**config.mk**
```make
export PLATFORM = ihp-sg13g2
export DESIGN_NAME = apb_slave_regs
export DESIGN_NICKNAME = d
export VERILOG_FILES = /design/src/rtl/apb_slave_regs.sv
export SDC_FILE = /design/constraint.sdc
export NUM_CORES = 1
export LEC_CHECK = 0
export BUFFER_PORTS_ARGS = -buffer_cell sg13g2_buf_4
export CELL_PAD_IN_SITES_DETAIL_PLACEMENT = 1
export CELL_PAD_IN_SITES_GLOBAL_PLACEMENT = 1
export CORE_MARGIN = 20
export CORE_UTILIZATION = 50
export DETAILED_ROUTE_END_ITERATION = 10
export PLACE_DENSITY_LB_ADDON = 0.1
export SLEW_MARGIN = 30
export SYNTH_ARGS = -nofsm -noshare
export SYNTH_HDL_FRONTEND = slang
export SYNTH_SLANG_ARGS = --single-unit
```
**constraint.sdc**
```tcl
create_clock -name pclk -period 2.3 [get_ports pclk]
set_input_delay 0.115 -clock pclk [delete_from_list [all_inputs] [get_ports pclk]]
set_output_delay 0.115 -clock pclk [all_outputs]
set_load 0.05 [all_outputs]
```
**src/rtl/apb_slave_regs.sv**
```systemverilog
// APB slave with a bank of 32-bit read/write registers, programmable wait states
// and a free-running count of completed transfers.
module apb_slave_regs #(
  parameter int SLAVE_IDX   = 0,
  parameter int NUM_REGS    = 16,
  parameter int WAIT_CYCLES = 1
) (
  input  logic        pclk,
  input  logic        preset_n,
  input  logic [3:0]  psel,
  input  logic [31:0] paddr,
  input  logic        pwrite,
  input  logic        penable,
  input  logic [31:0] pwdata,
  output logic [31:0] prdata,
  output logic        pready,
  output logic [15:0] xfer_cnt
);

  localparam int          IDX_W      = $clog2(NUM_REGS);
  localparam logic [29:0] NUM_REGS_W = 30'(NUM_REGS);
  localparam logic [2:0]  WAIT_LD    = 3'(WAIT_CYCLES);

  typedef enum logic {
    IDLE   = 1'b0,
    ACCESS = 1'b1
  } state_t;

  state_t             state_q;
  logic [2:0]         wcnt_q;
  logic [15:0]        xfer_cnt_q;
  logic [15:0]        xfer_cnt_d;
  logic [31:0]        regs_q [NUM_REGS];

  logic               sel;
  logic               in_range;
  logic               complete;
  logic [IDX_W-1:0]   idx;
  logic               unused_bits;

  assign sel         = psel[SLAVE_IDX];
  assign idx         = paddr[2 +: IDX_W];
  assign in_range    = (paddr[31:2] < NUM_REGS_W);
  assign unused_bits = ^{psel, paddr[1:0]};

  // pready is purely a function of the FSM so the master sees it in the same cycle.
  assign pready     = (state_q == ACCESS) && (wcnt_q == 3'd0);
  assign complete   = pready && sel && penable;
  assign prdata     = (pready && !pwrite && in_range) ? regs_q[idx] : 32'h0;
  assign xfer_cnt_d = xfer_cnt_q + 16'd1;
  assign xfer_cnt   = xfer_cnt_q;

  always_ff @(posedge pclk or negedge preset_n) begin
    if (!preset_n) begin
      state_q <= IDLE;
      wcnt_q  <= 3'd0;
    end else begin
      unique case (state_q)
        IDLE: begin
          if (sel && !penable) begin
            state_q <= ACCESS;
            wcnt_q  <= WAIT_LD;
          end
        end
        ACCESS: begin
          // Deselect aborts; a fresh setup phase restarts the wait count.
          if (!sel) begin
            state_q <= IDLE;
          end else if (!penable) begin
            wcnt_q <= WAIT_LD;
          end else if (wcnt_q != 3'd0) begin
            wcnt_q <= wcnt_q - 3'd1;
          end else begin
            state_q <= IDLE;
          end
        end
      endcase
    end
  end

  always_ff @(posedge pclk or negedge preset_n) begin
    if (!preset_n) begin
      for (int i = 0; i < NUM_REGS; i++) begin
        regs_q[i] <= 32'h0;
      end
    end else if (complete && pwrite && in_range) begin
      regs_q[idx] <= pwdata;
    end
  end

  always_ff @(posedge pclk or negedge preset_n) begin
    if (!preset_n) begin
      xfer_cnt_q <= 16'h0;
    end else if (complete) begin
      xfer_cnt_q <= xfer_cnt_d;
    end
  end

endmodule

```
==> flow_metrics.tcl, run 1 <==
set metrics [dict create \
    yosys_register_bits 532 \
    tightest_slew_ns 0.685 \
    fin_nets 2062 \
    drc 0 \
    clock_latency_ns 0.33 \
    dp_hpwl_mm 64.7 \
    tap-cell-count 0 \
    gp_congestion 0.477 \
    io_buffers 115 \
    wl_per_cell_um 44.7 \
    p_switching_mw 3.37 \
    outcome "complete, but fails checks" \
    netlist_area_sq_um 46400 \
    synth_xor_xnor_area_share_pct 0.501 \
    cp_max_fo 8 \
    clock.fmax_mhz 529 \
    holdCritPathClass "in -> async" \
    drive_gt1_share_pct 16.8 \
    cts_tree "built" \
    setup_viol_count_final 0 \
    cts.sinks 532 \
    grt_pass1_vias 16700 \
    antenna_found_initial 0 \
    final_area_sq_um 52300 \
    rows 79 \
    slew_headroom_pct 72.7 \
    core_sq_um 90900 \
    rsz0062_at_grt "no" \
    die_w_um 345 \
    cp-start-kind "register" \
    end_kind "primary output" \
    switching_share_pct 15.0 \
    stdcell_count 2002 \
    syn_inst 1618 \
    seqPwrFrac_pct 55.9 \
    cp_slowest_cell "dfrbpq_1" \
    p_int_mw 19.1 \
    ys_warn_count 1 \
    cts_buffers 84 \
    grt_start_max_net_pins 17 \
    p_leak_nw 2690 \
    power_mw 22.4 \
    track_usage_pct 9.90 \
    synth-seq-area-share_pct 56.2 \
    die_height_um 345 \
    avgSynthCellArea_sq_um 28.7 \
    grt-ovfl-total 0 \
    wl_mm 89.5 \
    ys.flop_type "dfrbpq_1" \
    vias 14600 \
    critPathKind "reg -> out" \
    peakVddDrop_uv 7100 \
    post_cts.repair.setup_buffers 0 \
    worstPathCellList "nor3_2, nand2_1, nor4_2, buf_2, buf_1, and2_1, buf_4" \
    fin_tns_setup_ns 0 \
    reg2regPathDepth 7 \
    fin_crit_ns 1.89 \
    worstPathRequired_ns 2.18 \
    fp.dieArea_sq_um 119000 \
    hold_slack_ns 0.147 \
    drv_cap 0 \
    finalHoldViolations 0 \
    drt_iter0_drc 533 \
    pwr-share-clk_pct 40.3 \
    drv_fanout 1 \
    slowest_delay_ns 0.22 \
    start_util_pct 51.0 \
    place_inst 1876 \
    viasPerCell 7.27 \
    cts_resized 0 \
    synthMuxAreaShare_pct 30.6 \
    insertedDiodeCount 0 \
    synth.net_count 1690 \
    route.antenna.remaining_nets 0 \
    nFillCells 4763 \
    violations "fanout limit" \
    combinationalPowerShare_pct 3.7 \
    slew_violations 0 \
    synthSimpleGateAreaFrac_pct 3.46 \
    htree_levels 4 \
    worstPathArrival_ns 1.78 \
    finClkSkew_ns 0.00608 \
    power_density_nw_per_um2 429 \
    synth_cell_types 34 \
    clk_pin_slew_worst_paths_ns 0.02 \
    dpl_cell_area_sq_um 47400 \
    synth_comb_area_leader "multiplexers" \
    fin_crit_sh_pct 82.2 \
    cts_root_buf "buf_16" \
    synth_compound_area_share_pct 1.58 \
    grt_pass1_wl_mm 134 \
    cts_hold_buf 28 \
    io_pins 121 \
    firstDrtPassIters 4 \
    area_growth_syn_to_layout_pct 12.7 \
    clockBufferDepth 3 \
]
path summary, 6_finish.rpt:
kind	from	endpoint	slack [ns]
hold reg to reg	xfer_cnt[15]	xfer_cnt[15]	0.29
max in group asynchronous	preset_n	regs_q[107]	1.35
setup reg to reg	wcnt_q[0]	regs_q[235]	0.44
hold / removal	preset_n	regs_q[461]	0.15
setup / recovery	wcnt_q[0]	prdata[17]	0.41
min in group pclk	pwdata[19]	regs_q[435]	0.15
area by class of cell:
cell class	instances	area [sq um]	area share, %
multi-input combinational	877	16800	32.1
inverter	11	61.7	0.118
clock inverter	1	10.9	0.0208
timing repair buffer	484	4970	9.52
clock buffer	97	4400	8.42
sequential	532	26100	49.9
state kept, by name, indices dropped and copies added, names as in the netlist:
name / count
wcnt_q: 3
state_q: 1
regs_q: 512
xfer_cnt: 16
power by group through the flow:
| stage | Combinational [mW] | Clock, mW | Sequential, mW |
|---|---|---|---|
| after floorplan | 0.448 | 0 | 12.7 |
| after global placement | 0.802 | 0 | 12.7 |
| after detailed placement | 0.812 | 0 | 12.7 |
| after CTS | 0.845 | 9.10 | 12.6 |
| after global routing | 0.890 | 9.46 | 12.5 |
| final | 0.837 | 9.05 | 12.6 |
logic make-up (layout without fill, tap and decap cells):
logic type | count (synthesis) | count (layout)
compound gates | 68 | 68
mux | 641 | 641
buf+inv | 209 | 593
flops | 532 | 532
simple gates | 152 | 152
xor+xnor | 16 | 16
cells in the final DEF, fill, tap and decap left out, types with 20 or more instances in the layout:
cell type	netlist	routed
dfrbpq_1	532	532
mux2_1	509	509
buf_1	62	246
buf_4	6	133
mux4_1	128	128
buf_16	33	97
buf_2	58	70
a22oi_1	64	64
nand2_1	42	42
and2_1	34	34
dlygate4sd3_1	0	28
nor4_2	20	20
per-stage QoR:
stage | util [%] | setup WS (ns)
after floorplan | - | 1.01
after CTS | 57.5 | 0.280
after detailed placement | 52.2 | 0.279
final | 57.5 | 0.409
after global placement | 52.2 | 0.299
after global routing | 57.5 | 0.185
worst max-delay path, delay by kind of cell (launching register included):
kind	cells	cell delay, ns
buf+inv	3	0.57
simple gates	4	0.64
flops	1	0.22
metal layers:
layer	global-route usage, %	part of all wire [%]	wire length [um]	up-vias
Metal1	-	-	-	7272
Metal2	23.3	53	47400	7188
Metal3	16.9	46	41500	94
Metal4	0	0.64	574	0
Metal5	0	0	0	-
cells in the mapped netlist (7+ instances only):
| cell type | instances | share of area [%] |
|---|---|---|
| xnor2_1 | 12 | 0.38 |
| nor2_1 | 7 | 0.11 |
| buf_16 | 33 | 3.2 |
| and2_1 | 34 | 0.67 |
| nand2_1 | 42 | 0.66 |
| buf_2 | 58 | 1.1 |
| mux2_1 | 509 | 20 |
| mux4_1 | 128 | 11 |
| dfrbpq_1 | 532 | 56 |
| nor4_1 | 7 | 0.16 |
| buf_8 | 39 | 2.0 |
| buf_1 | 62 | 0.97 |
| nor4_2 | 20 | 0.94 |
| a22oi_1 | 64 | 1.5 |
| nand3_1 | 12 | 0.23 |
| inv_1 | 10 | 0.12 |
Note: power is estimated with default switching activity, not from simulation.
==> run 2, diff against run 1 <==
--- a/config.mk
+++ b/config.mk
@@ -5,6 +5,7 @@
 export SDC_FILE = /design/constraint.sdc
 export NUM_CORES = 1
 export LEC_CHECK = 0
+export ABC_AREA = 1
 export BUFFER_PORTS_ARGS = -buffer_cell sg13g2_buf_4
 export CELL_PAD_IN_SITES_DETAIL_PLACEMENT = 1
 export CELL_PAD_IN_SITES_GLOBAL_PLACEMENT = 1
==> constraint.sdc (replaced) <==
create_clock -name pclk -period 1.8 [get_ports pclk]
set_input_delay 0.09 -clock pclk [delete_from_list [all_inputs] [get_ports pclk]]
set_output_delay 0.09 -clock pclk [all_outputs]
set_load 0.05 [all_outputs]
==> run 2 against run 1 <==
Effect of this change: the run still ends with fanout limit unresolved; final cell count up 84%; non-clock buffer count up 436; total power up 29%; combinational power up 54%; utilization up 1.9 points; first-iteration DRC count rose to 3.0 times the previous value; critical path depth up 8; clock-buffer cell count unchanged; highest routed layer is now Metal5.
==> flow_metrics.tcl, run 2 <==
set metrics [dict create \
    outcome "complete, but fails checks" \
    violations "fanout limit" \
    core_sq_um 102000 \
    p_leak_nw 2670 \
    clock.fmax_mhz 570 \
    p_switching_mw 4.79 \
    synth-seq-area-share_pct 50.4 \
    clock_latency_ns 0.34 \
    synth.net_count 3115 \
    switching_share_pct 16.5 \
    yosys-top-cells-area "dfrbpq_1 50%, nand4_1 11%, nand2_1 10%" \
    drive_gt1_share_pct 26.5 \
    yosys.cell_count.top_type "nand2_1" \
    peakVddDrop_uv 13300 \
    reg2regPathDepth 15 \
    worstPathArrival_ns 1.98 \
    critPathKind "reg -> reg" \
    synth_common_cells "716 x nand2_1, 532 x dfrbpq_1, 514 x nand4_1, 452 x nand2_2, 320 x a22oi_1" \
    grt_start_max_net_pins 17 \
    drc 0 \
    cp-start-kind "register" \
    tap-cell-count 0 \
    viasPerCell 7.00 \
    drv_fanout 1 \
    rsz0062_at_grt "yes" \
    grt_pass1_wl_mm 204 \
    avgSynthCellArea_sq_um 17.0 \
    dp_hpwl_mm 101 \
    grt-ovfl-total 0 \
    area_growth_syn_to_layout_pct 17.2 \
    rr_endpoint "regs_q[153]" \
    drt_iter0_drc 1623 \
    io_pins 121 \
    ys.flop_type "dfrbpq_1" \
    netlist.area_leader.share_pct 50.4 \
    end_kind "register" \
    rows 84 \
    slew_headroom_pct 87.7 \
    antenna_found_initial 2 \
    firstDrtPassIters 5 \
    fin_nets 3738 \
    tightest_slew_ns 0.309 \
    finClkSkew_ns 0.00624 \
    yosysTopAreaCell "dfrbpq_1" \
    holdCritPathClass "in -> reg" \
    syn_inst 3043 \
    finalWorstSetupSlack_ns 0.0464 \
    holdCritStartpoint "pwdata[2]" \
    post-place-ws_ns -0.150 \
    clockBufferDepth 3 \
    gp_congestion 0.525 \
    fin_tns_setup_ns 0 \
    track_usage_pct 13.3 \
    ys_warn_count 1 \
    io_buffers 115 \
    vias 25700 \
    cts_buffers 84 \
    reg2reg_slack_ns 0.05 \
    yosys_register_bits 532 \
    layout_commonest_cell "nand2_1" \
    wl_per_cell_um 37.1 \
    seqPwrFrac_pct 55.3 \
    cts_root_buf "buf_16" \
    drv_cap 0 \
    die_w_um 362 \
    hold_slack_ns 0.0949 \
    combinationalPowerShare_pct 4.5 \
    finalHoldViolations 0 \
    dpl_cell_area_sq_um 55200 \
    cts.sinks 532 \
    power_density_nw_per_um2 479 \
    reg2reg_from "wcnt_q[0]" \
    slew_violations 0 \
    whs_endpoint "regs_q[66]" \
    htree_levels 4 \
    fin_crit_ns 1.75 \
    fin_util_pct 59.4 \
    largest_register_ffs 512 \
    setup_viol_count_final 0 \
    synth_cell_types 31 \
    final_area_sq_um 60600 \
    die_height_um 362 \
    regMostFlops "regs_q" \
    p_int_mw 24.3 \
    whs_path_depth 4 \
    grt_pass1_vias 26400 \
    worstPathRequired_ns 2.02 \
    clk_pin_slew_worst_paths_ns 0.02 \
    final_cell_mix "716 x nand2_1, 531 x dfrbpq_1, 514 x nand4_1" \
    pwr-share-clk_pct 40.2 \
    fp.dieArea_sq_um 131000 \
    cts_tree "built" \
    wl_mm 136 \
    fin_crit_sh_pct 97.4 \
    start_util_pct 50.7 \
    cp_max_fo 8 \
    netlist_area_sq_um 51700 \
    route.antenna.remaining_nets 0 \
]
-- run 2: cell count changes in the layout (fill, tap and decap cells not counted), moves of 60 or more --
cell     change
buf_2       +80
nand2_1    +674
buf_8       +60
mux2_1     -509
mux4_1     -128
nand4_1    +508
a22oi_1    +256
buf_1      +243
nand2_2    +451
-- run 2: how the worst max path moves through the flow --
stage                          from     endpoint  slack (ns)  cells past startpoint
after floorplan           wcnt_q[0]   prdata[10]        0.13                      7
after global placement    wcnt_q[0]  regs_q[207]       -0.06                     13
after detailed placement  wcnt_q[0]  regs_q[225]       -0.15                     12
after CTS                 wcnt_q[0]   prdata[13]      0.0007                      8
after global routing      wcnt_q[1]  regs_q[150]       -0.09                     15
final                     wcnt_q[0]  regs_q[153]        0.05                     15
-- run 2: metrics by stage --
step / total power, mW / cells
6_report: 29.1 / 3679
5_1_grt: 29.6 / 3679
4_1_cts: 29.0 / 3670
3_5_place_dp: 17.4 / 3536
3_3_place_gp: 17.4 / 3533
2_1_floorplan: 16.7 / 3043
-- run 2: cell families (layout without fill, tap and decap cells) --
logic type	after synthesis	after routing	share of synthesized area (%)
compound gates	358	358	7.39
buf+inv	403	1038	10.4
flops	532	532	50.4
xor+xnor	14	14	0.393
simple gates	1736	1736	31.4
other cells	0	1	0
-- run 2: power groups by stage --
stage	combinational [mW]	sequential [mW]	clock, mW
floorplan	0.463	16.2	0
global placement	1.19	16.2	0
detailed placement	1.22	16.2	0
CTS	1.28	16.1	11.7
global route	1.39	16.1	12.1
finish	1.29	16.1	11.7
-- run 2: worst max-delay path, stage by stage (launching register included) --
cell	delay, ns
dfrbpq_2	0.20
inv_4	0.03
nand2_2	0.08
nor2_2	0.09
nand3_1	0.12
buf_4	0.12
inv_8	0.02
and3_2	0.22
buf_8	0.12
buf_8	0.08
nand3_1	0.08
buf_4	0.11
buf_1	0.10
buf_2	0.16
nand2_2	0.06
nand2_2	0.04
-- run 2: repair_timing --
| item | in CTS | in global routing |
|---|---|---|
| endpoints found under the hold margin | 75 | 0 |
| hold buffers | 29 | 0 |
| pin swaps | 2 | 3 |
| setup endpoints to repair | 346 | 431 |
| setup buffers | 7 | 8 |
| gates resized for setup | 17 | 72 |
-- run 2: area by class of cell --
cell class	instances	area, sq um
fillers	6429	41300
flip-flops and latches	532	26100
multi-input cells	2108	20400
repair buffers	920	9650
clock buffers	97	4400
inverters	20	134
clock inverters	1	10.9
diodes	1	5.44
-- run 2: metal layers --
| layer | track usage, % | part of all wire, % | wire length [um] |
|---|---|---|---|
| Metal4 | 0.353 | 3.7 | 5020 |
| Metal2 | 33.3 | 53 | 72000 |
| Metal3 | 20.8 | 44 | 59300 |
| Metal5 | 0 | 0.021 | 28 |
